`config.mk`:
```
export PLATFORM = ihp-sg13g2
export DESIGN_NAME = cpu_ctrl
export DESIGN_NICKNAME = d
export VERILOG_FILES = /design/src/rtl/pkgs.sv /design/src/rtl/ctrl_wdog.sv /design/src/rtl/cpu_ctrl.sv
export SDC_FILE = /design/constraint.sdc
export NUM_CORES = 1
export LEC_CHECK = 0
export ABC_AREA = 1
export BUFFER_PORTS_ARGS = -buffer_cell sg13g2_buf_2
export CELL_PAD_IN_SITES_DETAIL_PLACEMENT = 0
export CELL_PAD_IN_SITES_GLOBAL_PLACEMENT = 1
export CORE_ASPECT_RATIO = 0.6
export CORE_MARGIN = 17
export CORE_UTILIZATION = 45
export DETAILED_ROUTE_END_ITERATION = 6
export PLACE_DENSITY = 0.85
export RECOVER_POWER = 100
export SYNTH_ARGS = -nofsm -noshare
export SYNTH_HDL_FRONTEND = slang
export SYNTH_SLANG_ARGS = --single-unit
```
`constraint.sdc`:
```
create_clock -name clk_i -period 3.1 [get_ports clk_i]
set_clock_uncertainty 0.15 [all_clocks]
set_input_delay 0.155 -clock clk_i [delete_from_list [all_inputs] [get_ports clk_i]]
set_output_delay 0.155 -clock clk_i [all_outputs]
set_load 0.03 [all_outputs]
```
`src/rtl/pkgs.sv`:
```
// Shared CPU package: opcode map, control-FSM state encoding and the PC / writeback select
// codes used by the multi-cycle controller.
package pkgs;

  // Opcode map of the 19-bit CPU (4-bit opcode field).
  localparam logic [3:0] R_TYPE   = 4'h0;
  localparam logic [3:0] I_TYPE_0 = 4'h1;  // ALU immediate
  localparam logic [3:0] I_TYPE_1 = 4'h2;  // load
  localparam logic [3:0] S_TYPE   = 4'h3;
  localparam logic [3:0] B_TYPE   = 4'h4;
  localparam logic [3:0] U_TYPE   = 4'h5;
  localparam logic [3:0] J_TYPE   = 4'h6;
  localparam logic [3:0] C_TYPE   = 4'h7;

  // funct3 of a C-type instruction that stops the core.
  localparam logic [2:0] HALT_FUNCT3 = 3'b111;

  // Width of the handshake watchdog counter.
  localparam int unsigned WDOG_W = 8;

  // HALT and ERR share the visible encoding 7; bit 3 only distinguishes them internally.
  typedef enum logic [3:0] {
    StIdle   = 4'd0,
    StFetch  = 4'd1,
    StDecode = 4'd2,
    StExec   = 4'd3,
    StMem    = 4'd4,
    StCop    = 4'd5,
    StWb     = 4'd6,
    StHalt   = 4'd7,
    StErr    = 4'd15
  } ctrl_state_e;

  typedef enum logic [1:0] {
    PcInc    = 2'd0,
    PcBranch = 2'd1,
    PcJump   = 2'd2
  } pc_sel_e;

  typedef enum logic [1:0] {
    WbAlu  = 2'd0,
    WbMem  = 2'd1,
    WbLink = 2'd2,
    WbCop  = 2'd3
  } wb_sel_e;

endpackage

```
`src/rtl/ctrl_wdog.sv`:
```
// Handshake watchdog: counts cycles spent waiting on a handshake and flags expiry.
// Ports:
//   clk_i, rst_ni  clock, synchronous active-low reset
//   clr_i          clear the count (state change)
//   en_i           count this cycle (waiting state)
//   expired_o      this waiting cycle is the TIMEOUT-th one
module ctrl_wdog
  import pkgs::*;
#(
  parameter int unsigned TIMEOUT = 255
) (
  input  logic clk_i,
  input  logic rst_ni,
  input  logic clr_i,
  input  logic en_i,
  output logic expired_o
);

  logic [WDOG_W-1:0] r_cnt;

  always_ff @(posedge clk_i) begin
    if (!rst_ni) begin
      r_cnt <= '0;
    end else if (clr_i) begin
      r_cnt <= '0;
    end else if (en_i) begin
      r_cnt <= r_cnt + WDOG_W'(1);
    end
  end

  // The count starts at 0 in the first waiting cycle, so TIMEOUT-1 marks the last allowed one.
  assign expired_o = en_i && (r_cnt == WDOG_W'(TIMEOUT - 1));

endmodule

```
`src/rtl/cpu_ctrl.sv`:
```
// Multi-cycle control FSM: fetch, decode, execute, memory, coprocessor and writeback
// sequencing with imem/dmem/coprocessor handshakes, retired-instruction counter and a
// handshake watchdog that traps stalls into ERR.
// Ports:
//   run_i                        start request (IDLE only)
//   op_i, funct3_i, *_type_i     decoded instruction fields and type flags
//   branch_taken_i               ALU branch result (EXEC)
//   imem_*/dmem_*/cop_*          handshakes
//   ir_we_o, pc_we_o, pc_sel_o   IR / PC control
//   rf_we_o, wb_sel_o            register-file writeback control
//   busy_o, halted_o, err_o      status; state_o current state; retired_o retire count
module cpu_ctrl
  import pkgs::*;
#(
  parameter int unsigned RET_CNT_W = 16,
  parameter int unsigned TIMEOUT   = 255
) (
  input  logic                 clk_i,
  input  logic                 rst_ni,
  input  logic                 run_i,
  input  logic [3:0]           op_i,
  input  logic [2:0]           funct3_i,
  input  logic                 r_type_i,
  input  logic                 i_type_i,
  input  logic                 s_type_i,
  input  logic                 b_type_i,
  input  logic                 u_type_i,
  input  logic                 j_type_i,
  input  logic                 c_type_i,
  input  logic                 branch_taken_i,
  output logic                 imem_req_o,
  input  logic                 imem_rdy_i,
  output logic                 dmem_req_o,
  output logic                 dmem_we_o,
  input  logic                 dmem_rdy_i,
  output logic                 cop_start_o,
  input  logic                 cop_done_i,
  output logic                 ir_we_o,
  output logic                 pc_we_o,
  output logic [1:0]           pc_sel_o,
  output logic                 rf_we_o,
  output logic [1:0]           wb_sel_o,
  output logic                 busy_o,
  output logic                 halted_o,
  output logic                 err_o,
  output logic [2:0]           state_o,
  output logic [RET_CNT_W-1:0] retired_o
);

  ctrl_state_e         r_state, w_state_next;
  logic [RET_CNT_W-1:0] r_retired;
  logic                w_retire;
  logic                w_expired;
  logic                w_wait;
  pc_sel_e             w_pc_sel;
  wb_sel_e             w_wb_sel;

  logic w_load, w_store, w_halt, w_any_type;

  assign w_load     = (op_i == I_TYPE_1);
  assign w_store    = (op_i == S_TYPE);
  assign w_halt     = (op_i == C_TYPE) && (funct3_i == HALT_FUNCT3);
  assign w_any_type = |{r_type_i, i_type_i, s_type_i, b_type_i, u_type_i, j_type_i, c_type_i};

  assign w_wait = (r_state == StFetch) || (r_state == StMem) || (r_state == StCop);

  ctrl_wdog #(
    .TIMEOUT (TIMEOUT)
  ) u_wdog (
    .clk_i     (clk_i),
    .rst_ni    (rst_ni),
    .clr_i     (w_state_next != r_state),
    .en_i      (w_wait),
    .expired_o (w_expired)
  );

  always_ff @(posedge clk_i) begin
    if (!rst_ni) begin
      r_state   <= StIdle;
      r_retired <= '0;
    end else begin
      r_state <= w_state_next;
      if (w_retire) r_retired <= r_retired + RET_CNT_W'(1);
    end
  end

  always_comb begin
    w_state_next = r_state;
    w_retire     = 1'b0;
    w_pc_sel     = PcInc;
    w_wb_sel     = WbAlu;
    imem_req_o   = 1'b0;
    dmem_req_o   = 1'b0;
    dmem_we_o    = 1'b0;
    cop_start_o  = 1'b0;
    ir_we_o      = 1'b0;
    pc_we_o      = 1'b0;
    rf_we_o      = 1'b0;
    unique case (r_state)
      StIdle: begin
        if (run_i) w_state_next = StFetch;
      end
      StFetch: begin
        imem_req_o = 1'b1;
        if (imem_rdy_i) begin
          ir_we_o      = 1'b1;
          w_state_next = StDecode;
        end else if (w_expired) begin
          w_state_next = StErr;
        end
      end
      StDecode: w_state_next = StExec;
      StExec: begin
        if (!w_any_type) begin
          w_state_next = StErr;
        end else if (w_halt) begin
          w_state_next = StHalt;
        end else if (b_type_i) begin
          pc_we_o      = 1'b1;
          w_pc_sel     = branch_taken_i ? PcBranch : PcInc;
          w_retire     = 1'b1;
          w_state_next = StFetch;
        end else if (w_load || w_store) begin
          w_state_next = StMem;
        end else if (c_type_i) begin
          cop_start_o  = 1'b1;
          w_state_next = StCop;
        end else begin
          w_state_next = StWb;
        end
      end
      StMem: begin
        dmem_req_o = 1'b1;
        dmem_we_o  = w_store;
        if (dmem_rdy_i) begin
          if (w_store) begin
            pc_we_o      = 1'b1;
            w_retire     = 1'b1;
            w_state_next = StFetch;
          end else begin
            w_state_next = StWb;
          end
        end else if (w_expired) begin
          w_state_next = StErr;
        end
      end
      StCop: begin
        if (cop_done_i) begin
          w_state_next = StWb;
        end else if (w_expired) begin
          w_state_next = StErr;
        end
      end
      StWb: begin
        rf_we_o      = 1'b1;
        pc_we_o      = 1'b1;
        w_retire     = 1'b1;
        w_state_next = StFetch;
        if (w_load)        w_wb_sel = WbMem;
        else if (c_type_i) w_wb_sel = WbCop;
        else if (j_type_i) w_wb_sel = WbLink;
        if (j_type_i) w_pc_sel = PcJump;
      end
      StHalt, StErr: ;
      default: w_state_next = StErr;
    endcase
  end

  assign pc_sel_o  = w_pc_sel;
  assign wb_sel_o  = w_wb_sel;
  assign busy_o    = (r_state != StIdle);
  assign halted_o  = (r_state == StHalt);
  assign err_o     = (r_state == StErr);
  assign state_o   = r_state[2:0];
  assign retired_o = r_retired;

endmodule
```
* Yosys cells after proc, flatten, opt, wreduce, memory -nomap -nowiden
Index checks and enable logic that the tools add are counted.
** Storage, ports and cells
- Output and inout port bits :: 33
- Register bits after elaboration :: 28
- Logic and storage cells :: 69
- Bits of input ports :: 21
** Operators by class
- $add $sub $neg :: 2
- Equal/unequal tests :: 14
- Muxes and demuxes :: 39
- Bitwise operators :: 1
- Reduce and logical (&&, ||, !) cells :: 10
** Operators by type and width (number)
- $pmux 4 s8 :: 1
- $mux 4 :: 6
- $mux 1 :: 21
- $eq 4x3->1 const B :: 5
- $add 16x1->16 const B :: 1
- $eq 4x2->1 const B :: 4
- $mux 2 :: 6
- $mux 3 :: 3
- $add 8x1->8 const B :: 1
- $eq 8x8->1 const B :: 1
- $reduce_or 7->1 :: 1
- $eq 4x1->1 const B :: 1
- $eq 4x4->1 const B :: 1
- $logic_not 4->1 :: 1
- $ne 4x4->1 :: 1
- $pmux 2 s2 :: 1
- $reduce_bool 4->1 :: 1
- $reduce_or 2->1 :: 2
- $eq 3x3->1 const B :: 1
- $logic_or 1x1->1 :: 3
- $pmux 1 s3 :: 1
- $logic_and 1x1->1 :: 2
- $not 1->1 :: 1

* Longest topological paths before layout
Gate-level depths: netlist (run 1).
- Depth after elaboration :: 9
- Depth in mapped cells :: 13
- Mapped depth without buffers :: 13

* Cells and area by module
A second synthesis (run 1) with hierarchy kept.
** Unflattened totals
- Cells, all modules :: 279
- Area, all modules :: 3632.4 um^2
** Modules (own cells, without submodules)
- cpu_ctrl :: instances 1, seq. area each 979.8 um^2, cells each 230, area an instance 2892.2 um^2
- ctrl_wdog :: instances 1, seq. area each 391.9 um^2, cells each 49, area an instance 740.3 um^2

* Worst setup path after synthesis (run 1)
OpenSTA, ideal clock, no wires.
- Path kind :: register to register
- Start :: register r_state[0]
- End :: register r_retired[13], in the netlist retired_o[13]
- Data required time :: 2.823 ns
- Path slack :: 1.617 ns
- Period minus slack after synthesis :: 1.483 ns
- Arrival :: 1.206 ns
- Stages on the path, launching flop included :: 12
- Path buffers :: 1
- Setup time :: 0.127 ns
- Cells stage by stage :: dfrbpq_1 > nand2_2 > nor2_2 > inv_2 > nor2_1 > nand3_1 > nand3_1 > nor2_2 > nor2b_2 > buf_8 > nand2_1 > a21oi_2
** On the way
- Cells in the longest elaborated chain, start to end :: 2
- Elaborated cells on any way between the ends :: 4
- Those cells by class :: eq/ne (3); mux (1)
** RTL lines
- from (decl) :: RTL line cpu_ctrl.sv:50 : ctrl_state_e r_state, w_state_next;
- from (signal assigned) :: RTL line cpu_ctrl.sv:79 : r_state <= StIdle;
- from (signal assigned) :: RTL line cpu_ctrl.sv:82 : r_state <= w_state_next;
- $eq 4x3->1 / $eq 4x2->1 (equally long branches) :: RTL line cpu_ctrl.sv:99 : unique case (r_state)
- $pmux 1 s3 (*) :: RTL line cpu_ctrl.sv:99
- to (signal assigned) :: RTL line cpu_ctrl.sv:83 : if (w_retire) r_retired <= r_retired + RET_CNT_W'(1);
- to (decl) :: RTL line cpu_ctrl.sv:51 : logic [RET_CNT_W-1:0] r_retired;
Every way passes the cells marked *; elsewhere a longest branch is shown, timed or not.
A chain may end at the register's enable or synchronous reset.

* Worst setup path after layout (run 1)
- Start :: register r_state[3]
- End :: output pc_we_o
** On the way
- Cells in the longest elaborated chain, start to end :: 2
- Elaborated cells on any way between the ends :: 4
- Those cells by class :: eq/ne (3); mux (1)
** RTL lines
- $eq 4x3->1 / $eq 4x2->1 (equally long branches) :: RTL line cpu_ctrl.sv:99
- $pmux 1 s3 (*) :: RTL line cpu_ctrl.sv:99
- to (decl) :: RTL line cpu_ctrl.sv:39 : output logic pc_we_o,
Marked as above.

==> results.md, run 1 <==
* Status: finished clean
* Max Freq at ~0.48 GHz
* Ports at 54
* Number of remaining DRC errors at 0
* Vias in the first global route at 1933
* Die Width at 150 µm
* RSZ-0062 raised after global routing: no
* Main area contributors after synthesis: dfrbpq_1 38%, nand2_1 8.4%, nand2_2 5.7%
* CTS Buf Count at 5
* Worst slew margin at 87.0%
* RD Place Congestion at around 0.51
* CTS root buffer: buf_4
* Area grow syn2layout at 15.3%
* Hold/Removal Path Class: input port to register
* Primary FF master, synth: dfrbpq_1
* Initial antenna violation count at 0
* Mapped Cells at 268
* Drt wl/cell at 19.8 µm
* DRT antenna net count at 0
* Hold buffer count at cts at 0
* IR Drop Worst-Case VDD at 2.71 mV
* Ant diodes at 0
* Sequential fraction of design power at 62.9%
* Pwr per Cell Area at 195 nW/µm²
* Setup Crit Path Kind: register to output port
* Pins over their fanout limit at 0
* Seq/Total Area, Yosys at 37.7%
* Synth Register Bits at 28
* Setup TNS at 0 ps
* Reg clk slew, reported paths at 50 ps
* Final core utilization at 56.4%
* Max-cap violations at 0
* Critical Path Start Type: register
* Clock Latency Late Sink at ~200 ps
* Final setup vio count at 0
* Nets at 374
* Setup crit end kind: output port
* Hpwl dp at 5900 µm
* Post-synth cell types at 30
* CP max stage cell: dfrbpq_1
* Clk network pwr share at 16.6%
* Via Count at ~1800
* Share of cells above drive strength 1 at 18.2%
* Max-slew violation count at 0
* Share of the synthesized area in the top cell type at 37.7%
* First-pass GRT wire length at 11300 µm
* Initial Utilization at 48.9%
* Gate power share at 20.5%
* Cell taking the most area after synthesis: dfrbpq_1
* Crit-path cells: inv_4, nand2_1, nor2_1, nand3_1, nand2_1, nor2_1, nand3_1, o21ai_1, buf_1, buf_1
* Synth warn at 1
* Switch share at 24.7%
* Most frequent cells in the layout: 46 x nand2_1, 34 x buf_1, 28 x nor2_1, 28 x dfrbpq_1, 28 x tiehi
* Depth of the CTS H-tree at 2
* CP max FO at 7
* Critical path required time at 2790 ps
* DR pass1 iterations at 4
* Total gr overflow at 0
* P_sw at 0.000202 W
* Leak at about 210 nW
* Gr usage total at 6.23%
* Postcts setup bufs at 0
* Leading cell type in the layout, fill and taps excluded: nand2_1
* Crit path arrival time at 1780 ps
* Post-synthesis average cell area at 13.6 µm²
* Final period util at 67.3%
* CTS tree: done
* Worst Max-Slew Pin Slew at 327 ps
* Initial DRC Count at 89
* Largest net degree at the start of global routing at 9
* Port Buffers at between 50 and 60
* Fillers at 453
* Final hold vios at 0
* Minimum clock period at around 2100 ps
* Well Taps at 0
* Core Area at 7430 µm²
* Vias/cell at 5.22
* Die ar. at between 15000 and 20000 µm²
* Slowest stage delay, CP at 270 ps
* Cts repair resizes at 0
* CTS sink count at 28
* Synth Cell Area at between 3000 and 4000 µm²
* Die H at roughly 100 µm
* Cell-internal power at 0.000615 W
* Rows at 17
* Max Buffers Root-to-Sink at 2
* Routed wire length at 6950 µm
==> per-layer routing <==
metal   global-route usage, %  routed length, µm
Metal5                      0                  0
Metal4                      0                 18
Metal3                   12.4               3620
Metal2                   12.4               3310
==> registers in the layout, indices dropped and copies added, names as in the netlist <==
signal and cells:
retired_o 16, u_wdog.r_cnt 8, r_state 4
==> power groups by stage <==
stage                     clock (W)  combinational, W  sequential, W
after detailed placement          0          0.000178       0.000523
after floorplan                   0          0.000135       0.000520
final                      0.000136          0.000168       0.000515
after global routing       0.000152          0.000189       0.000516
after global placement            0          0.000176       0.000522
after CTS                  0.000140          0.000178       0.000515
==> final timing paths <==
check | startpoint | to | slack [ps] | cells after the start
min | rst_ni | retired_o[6]$_SDFFE_PN0P_ | 20 | 3
max | r_state[3]$_SDFF_PN0_ | pc_we_o | 1010 | 10
max reg2reg | r_state[3]$_SDFF_PN0_ | retired_o[15]$_SDFFE_PN0P_ | 1090 | 12
min reg2reg | retired_o[5]$_SDFFE_PN0P_ | retired_o[5]$_SDFFE_PN0P_ | 160 | 2
==> Yosys cell counts, types with 3 or more instances <==
| cell type | number |
|---|---|
| xnor2_1 | 14 |
| dfrbpq_1 | 28 |
| buf_1 | 4 |
| o21ai_1 | 10 |
| nand3_1 | 14 |
| nand2b_1 | 7 |
| nor2_1 | 23 |
| nor3_1 | 15 |
| inv_1 | 26 |
| nand2_2 | 19 |
| inv_2 | 3 |
| xor2_1 | 3 |
| a21oi_1 | 14 |
| inv_4 | 3 |
| a21oi_2 | 8 |
| nand2_1 | 42 |
| nor2_2 | 10 |
| nor3_2 | 5 |
| nand4_1 | 3 |
| nor2b_1 | 5 |
==> layout make-up <==
type / count / area (µm²) / area share [%]
Clock buffer: 5 / 72.6 / 1.73
Inverter: 32 / 196 / 4.67
Multi-Input combinational cell: 200 / 1890 / 45.0
Timing Repair Buffer: 58 / 464 / 11.1
Tie cell: 28 / 203 / 4.85
Sequential cell: 28 / 1370 / 32.7
==> stage by stage <==
| step | total power, W | hold WS [ps] | std cells | cell area, µm² | worst slack [ps] |
|---|---|---|---|---|---|
| final | 0.000818 | 24.7 | 351 | 4190 | 1010 |
| after global routing | 0.000857 | 26.7 | 351 | 4190 | 781 |
| after CTS | 0.000834 | 19.3 | 351 | 4310 | 1060 |
| after detailed placement | 0.000701 | 152 | 346 | 4240 | 1290 |
| after global placement | 0.000698 | 155 | 346 | 4240 | 1310 |
| after floorplan | 0.000655 | 90.9 | 295 | 3830 | 1620 |
==> cell families (layout without fill, tap and decap cells) <==
group | Yosys count | count (layout) | synth area share [%]
other cells | 1 | 28 | 0.200
simple gates | 151 | 151 | 37.7
compound gates | 32 | 32 | 9.18
flops | 28 | 28 | 37.7
buf+inv | 39 | 95 | 8.48
xor+xnor | 17 | 17 | 6.78
==> worst max-delay path: cells and delay by family (launching register included) <==
kind | cells | cell delay [ps]
compound gates | 1 | 230
flops | 1 | 270
buf+inv | 3 | 480
simple gates | 6 | 600
Power figures use the tool's default switching activity.
==> inputs of run 2 (changes only) <==
--- a/config.mk
+++ b/config.mk
@@ -5,15 +5,15 @@
 export SDC_FILE = /design/constraint.sdc
 export NUM_CORES = 1
 export LEC_CHECK = 0
-export ABC_AREA = 1
+export ABC_AREA = 0
 export BUFFER_PORTS_ARGS = -buffer_cell sg13g2_buf_2
 export CELL_PAD_IN_SITES_DETAIL_PLACEMENT = 0
 export CELL_PAD_IN_SITES_GLOBAL_PLACEMENT = 1
 export CORE_ASPECT_RATIO = 0.6
 export CORE_MARGIN = 17
-export CORE_UTILIZATION = 45
+export CORE_UTILIZATION = 42
 export DETAILED_ROUTE_END_ITERATION = 6
-export PLACE_DENSITY = 0.85
+export PLACE_DENSITY = 0.8
 export RECOVER_POWER = 100
 export SYNTH_ARGS = -nofsm -noshare
 export SYNTH_HDL_FRONTEND = slang
==> constraint.sdc (replaced) <==
create_clock -name clk_i -period 2 [get_ports clk_i]
set_clock_uncertainty 0.15 [all_clocks]
set_input_delay 0.1 -clock clk_i [delete_from_list [all_inputs] [get_ports clk_i]]
set_output_delay 0.1 -clock clk_i [all_outputs]
set_load 0.03 [all_outputs]
==> results.md, run 2 <==
* Status: finished clean
* Routed wire length at slightly below 7000 µm
* RD Place Congestion at 0.547
* Pins over their fanout limit at 0
* Top-count cell post-synth: nor2_1
* Rows at 18
* Initial DRC Count at 76
* Power Total at 0.00110 W
* Max-slew violation count at 0
* Initial Utilization at a little over two fifths
* Number of remaining DRC errors at 0
* Critical path required time at 1920 ps
* Worst slew margin at between 80 and 90%
* Port Buffers at 53
* Gr usage total at slightly above 6%
* Share of cells above drive strength 1 at 10.3%
* Die H at roughly 100 µm
* CTS Buf Count at 5
* Core Area at 7970 µm²
* Hpwl dp at approximately 5800 µm
* Synth Cell Area at 3500 µm²
* Max reg flops at 16
* Main area contributors after synthesis: dfrbpq_1 39%, nor2_1 8.3%, xnor2_1 8.3%
* IR Drop Worst-Case VDD at 2.39 mV
* Post-synthesis average cell area at 14.8 µm²
* DRT antenna net count at 0
* Placed instance area at 4040 µm²
* CTS sink count at 28
* Max Freq at 0.570 GHz
* Total gr overflow at 0
* Well Taps at 0
* Seq/Total Area, Yosys at 39.2%
* Worst Max-Slew Pin Slew at 324 ps
* Hold/Removal Path Class: input port to register
* Primary FF master, synth: dfrbpq_1
* Leak at between 200 and 300 nW
* First-pass GRT wire length at 11500 µm
* Post-synth cell types at 33
* Fillers at 505
* Synth warn at 1
* Critical Path Start Type: register
* Top post-synthesis cells by count: 40 x nor2_1, 28 x dfrbpq_1, 20 x xnor2_1
* Ports at 54
* Synth Register Bits at 28
* Final setup vio count at 0
* DR pass1 iterations at 4
* Setup Crit Path Kind: register to register
* Crit path arrival time at ~1700 ps
* Initial antenna violation count at 0
* Area grow syn2layout at 16.3%
* Cts repair resizes at 0
* CTS root buffer: buf_4
* Cell taking the most area after synthesis: dfrbpq_1
* Max Buffers Root-to-Sink at 2
* Nets at 344
* Final core utilization at 51.1%
* Setup crit end kind: register
* CTS tree: done
* Ant diodes at 0
* WHS Path Cells at 4
* Drt wl/cell at 21.6 µm
* Cell area after layout at 4070 µm²
* Pwr per Cell Area at 269 nW/µm²
* Largest net degree at the start of global routing at 9
* Max-cap violations at 0
* Die ar. at 15900 µm²
* Mapped Cells at 236
* Die Width at 152 µm
* Final hold vios at 0
* CP max FO at 8
* Vias in the first global route at approximately 1900
* Final period util at 87.7%
* Most frequent cells in the layout: 40 x nor2_1, 40 x buf_1, 28 x dfrbpq_1, 28 x tiehi, 22 x buf_2
* Setup TNS at 0 ps
* Depth of the CTS H-tree at 2
* Reg clk slew, reported paths at 50 ps
* Via Count at 1730
* Share of the synthesized area in the top cell type at 39.2%
* RSZ-0062 raised after global routing: no
* R2R cell count at 8
* Clock Latency Late Sink at 190 ps
* Hold slack at around 100 ps
* Postcts setup bufs at 0
* Minimum clock period at 1750 ps
* Vias/cell at roughly 5.4
[run 2: cell families (layout without fill, tap and decap cells)]
group                     after synthesis  count (layout)  synth area share [%]
xor gates and xnor gates               25              25                  10.4
DFF                                    28              28                  39.2
other                                   1              28                 0.207
and+or+nand+nor                       133             133                  34.7
AOI/OAI and AO/OA                      27              27                  7.82
buffers and inverters                  22              80                  7.72
[run 2: worst max-delay path, stage by stage (launching register included)]
cell	delay, ps
dfrbpq_1	280
buf_1	170
nand2b_2	110
nor4_2	150
nand3_1	160
nand4_1	90
xnor2_1	280
nand3_1	160
nor2_1	70
[run 2: repair_timing]
| action | 4_1_cts | 5_1_grt |
|---|---|---|
| endpoints found under the hold margin | 2 | 0 |
| setup endpoints to repair | 0 | 0 |
| hold buffers | 1 | 0 |
[run 2: final timing paths]
check	from	end	slack, ps
worst max-delay path	r_state[0]$_SDFF_PN0_	u_wdog.r_cnt[6]$_SDFFE_PP0P_	250
worst min-delay path	r_type_i	r_state[3]$_SDFF_PN0_	100
worst max register to register	r_state[0]$_SDFF_PN0_	u_wdog.r_cnt[6]$_SDFFE_PP0P_	250
worst min register to register	retired_o[15]$_SDFFE_PN0P_	retired_o[15]$_SDFFE_PN0P_	170
[run 2: area by class of cell]
class	instances	area, µm²	area share, %
Sequential cell	28	1370	33.7
Timing Repair Buffer	63	506	12.4
Tie cell	28	203	4.99
Clock buffer	5	72.6	1.78
Multi-Input combinational cell	185	1850	45.5
Inverter	12	65.3	1.60
[run 2: through the flow]
step / std cells / setup slack (ps)
finish: 321 / 246
global route: 321 / 3.94
CTS: 321 / 228
detailed placement: 315 / 254
global placement: 315 / 292
floorplan: 263 / 574
[run 2: routing by layer]
| layer | vias to the layer above | global-route usage (%) | wire, µm |
|---|---|---|---|
| Metal5 | - | 0 | 0 |
| Metal2 | 745 | 13.5 | 3220 |
| Metal4 | 0 | 0 | 115 |
| Metal1 | 962 | - | - |
| Metal3 | 23 | 11.5 | 3590 |
[run 2: power by group]
| part | total [W] | switching (W) | internal (W) |
|---|---|---|---|
| Combinational | 0.000117 | 0.0000737 | 0.0000433 |
| Clock | 0.000210 | 0.000117 | 0.0000927 |
| Sequential | 0.000769 | 0.00000724 | 0.000762 |
==> inputs of run 3 (changes only) <==
--- a/config.mk
+++ b/config.mk
@@ -11,10 +11,11 @@
 export CELL_PAD_IN_SITES_GLOBAL_PLACEMENT = 1
 export CORE_ASPECT_RATIO = 0.6
 export CORE_MARGIN = 17
-export CORE_UTILIZATION = 42
+export CORE_UTILIZATION = 41
 export DETAILED_ROUTE_END_ITERATION = 6
-export PLACE_DENSITY = 0.8
+export PLACE_DENSITY = 0.79
 export RECOVER_POWER = 100
 export SYNTH_ARGS = -nofsm -noshare
 export SYNTH_HDL_FRONTEND = slang
+export SYNTH_HIERARCHICAL = 1
 export SYNTH_SLANG_ARGS = --single-unit
==> results.md, run 3 <==
* Status: finished clean
* Crit path launch: r_state[1]$_SDFF_PN0_
* Ant diodes at 0
* Minimum clock period at 1860 ps
* Hpwl dp at 6050 µm
* Clock Latency Late Sink at 190 ps
* Synth warn at 4
* Largest net degree at the start of global routing at 9
* Reg clk slew, reported paths at approximately 50 ps
* IR Drop Worst-Case VDD at 3.27 mV
* Rows at 18
* Setup Crit Path Kind: register to register
* Crit path arrival time at 1780 ps
* Max Buffers Root-to-Sink at 2
* Pwr per Cell Area at about 250 nW/µm²
* Cell taking the most area after synthesis: dfrbpq_1
* Hold/Removal Path Class: input port to register
* DRT Metal2 WL at between 3000 and 4000 µm
* Vias in the first global route at 2075
* Synth Cell Area at 3450 µm²
* Share of cells above drive strength 1 at between 10% and 20%
* Seq/Total Area, Yosys at 39.8%
* Initial Utilization at about 43%
* FF/Latch Area at 1370 µm²
* Synth Register Bits at 28
* Primary FF master, synth: dfrbpq_1
* Worst slew margin at 84.7%
* Area grow syn2layout at 25.6%
* Leak at 245 nW
* CTS root buffer: buf_4
* Well Taps at 0
* Power Total at 0.00108 W
* CTS sink count at 28
* Top post-synthesis cells by count: 28 x dfrbpq_1, 25 x o21ai_1, 23 x nor2_1
* Number of remaining DRC errors at 0
* DR pass1 iterations at 4
* Routed wl Metal3 at 3800 µm
* Share of the synthesized area in the top cell type at 39.8%
* Final setup vio count at 0
* Worst Max-Slew Pin Slew at ~380 ps
* Core Area at between 8000 and 9000 µm²
* CTS Buf Count at 5
* Die Width at 152 µm
* RSZ-0062 raised after global routing: yes
* Via Count at slightly below 2000
* Ports at 54
* Mapped Cells at 246
* Most frequent cells in the layout: 41 x buf_2, 41 x buf_1, 28 x tiehi
* Routed wire length at 7460 µm
* Max-slew violation count at 0
* Vias/cell at 5.69
* Critical path required time at 1920 ps
* Depth of the CTS H-tree at 2
* CTS tree: done
* Pins over their fanout limit at 0
* Max Freq at 0.538 GHz
* Fillers at 478
* Main area contributors after synthesis: dfrbpq_1 40%, o21ai_1 6.6%, a21oi_1 5.5%
* Nets at 370
* Total gr overflow at 0
* Top-count cell post-synth: dfrbpq_1
* Final core utilization at a little over half
* Multi-input logic area at 1900 µm²
* Worst Hold Launch: dmem_rdy_i
* Max-cap violations at 0
* Setup crit end kind: register
* Final hold vios at 0
* Metal4 wire length at 49 µm
* Post-synthesis average cell area at roughly 14 µm²
* Initial antenna violation count at 0
* Final period util at 92.9%
* DRT antenna net count at 0
* CP max FO at 7
* Critical R2R Launch: r_state[1]$_SDFF_PN0_
* Cell area after layout at 4330 µm²
* Initial DRC Count at 60
* Gr usage total at 6.35%
* Placed instance area at 4180 µm²
* Post-synth cell types at 30
* First-pass GRT wire length at 12000 µm
* Drt wl/cell at 21.5 µm
* RD Place Congestion at 0.528
* Critical Path Start Type: register
* Max reg flops at 16
* Die H at around 110 µm
* Die ar. at 16000 µm²
* Port Buffers at 53
-- run 3: changes by cell type after synthesis, sizes merged, moves of 5 or more --
cell | before | now
a21oi | 12 | 22
and4 | 1 | 6
inv | 12 | 17
mux2 | 0 | 5
nand3 | 16 | 10
nor2 | 41 | 23
nor4 | 3 | 8
o21ai | 7 | 25
or3 | 0 | 9
xnor2 | 20 | 2
-- run 3: where the power goes --
part	switching, W	internal [W]	total (W)
clock	0.000115	0.0000926	0.000208
combinational	0.0000621	0.0000430	0.000105
sequential	0.00000297	0.000760	0.000763
-- run 3: area by class of cell --
type / count / area share [%]
clock buffer: 5 / 1.68
inverter: 17 / 2.26
multi-input combinational: 186 / 43.8
sequential: 28 / 31.7
tie: 28 / 4.69
timing repair buffer: 83 / 15.8
-- run 3: critical path, cell delays in order, from the launching register on --
cell and delay [ps]:
dfrbpq_2 220, buf_1 180, nand2b_1 150, nor3_1 60, a221oi_1 220, nand2_1 130
a21oi_1 120, nand4_1 140, nand2b_1 120, or4_1 190, o21ai_1 40
-- run 3: path summary, 6_finish.rpt --
path	end	slack [ps]	cells past startpoint
max	u_wdog/r_cnt[7]$_SDFFE_PP0P_	140	10
min	r_state[0]$_SDFF_PN0_	90	4
max reg2reg	u_wdog/r_cnt[7]$_SDFFE_PP0P_	140	10
min reg2reg	u_wdog/r_cnt[6]$_SDFFE_PP0P_	170	2
-- run 3: layer usage --
metal	part of all wire, %	global-route usage, %
Metal5	0	0
Metal4	0.66	0
Metal3	51	11.8
Metal2	48	13.8
-- run 3: timing repair --
action                                  in CTS  in global routing
setup buffers                                2                  3
hold buffers                                 1                  0
endpoints found under the hold margin        1                  0
pin swaps                                    1                  2
resized for setup                            0                 10
endpoints found under the setup margin       5                 22
-- run 3: through the flow --
stage | hold slack, ps | setup TNS [ps] | setup slack [ps] | cells
after floorplan | 62.6 | 0 | 26.9 | 272
after global placement | 171 | 0 | 144 | 336
after detailed placement | 160 | 0 | 17.1 | 336
after CTS | 69.0 | 0 | 25.8 | 344
after global routing | 86.1 | -28.1 | -28.1 | 347
final | 92.5 | 0 | 141 | 347
-- run 3: kinds of logic (layout without fill, tap and decap cells) --
group / after synthesis / in the layout / synth area share, %
other: 2 / 28 / 0.421
multiplexers: 5 / 5 / 2.63
AND/OR/NAND/NOR: 127 / 127 / 35.5
flip-flops: 28 / 28 / 39.8
buffers and inverters: 30 / 105 / 6.16
AO/OA/AOI/OAI: 49 / 49 / 13.4
XOR/XNOR: 5 / 5 / 2.11
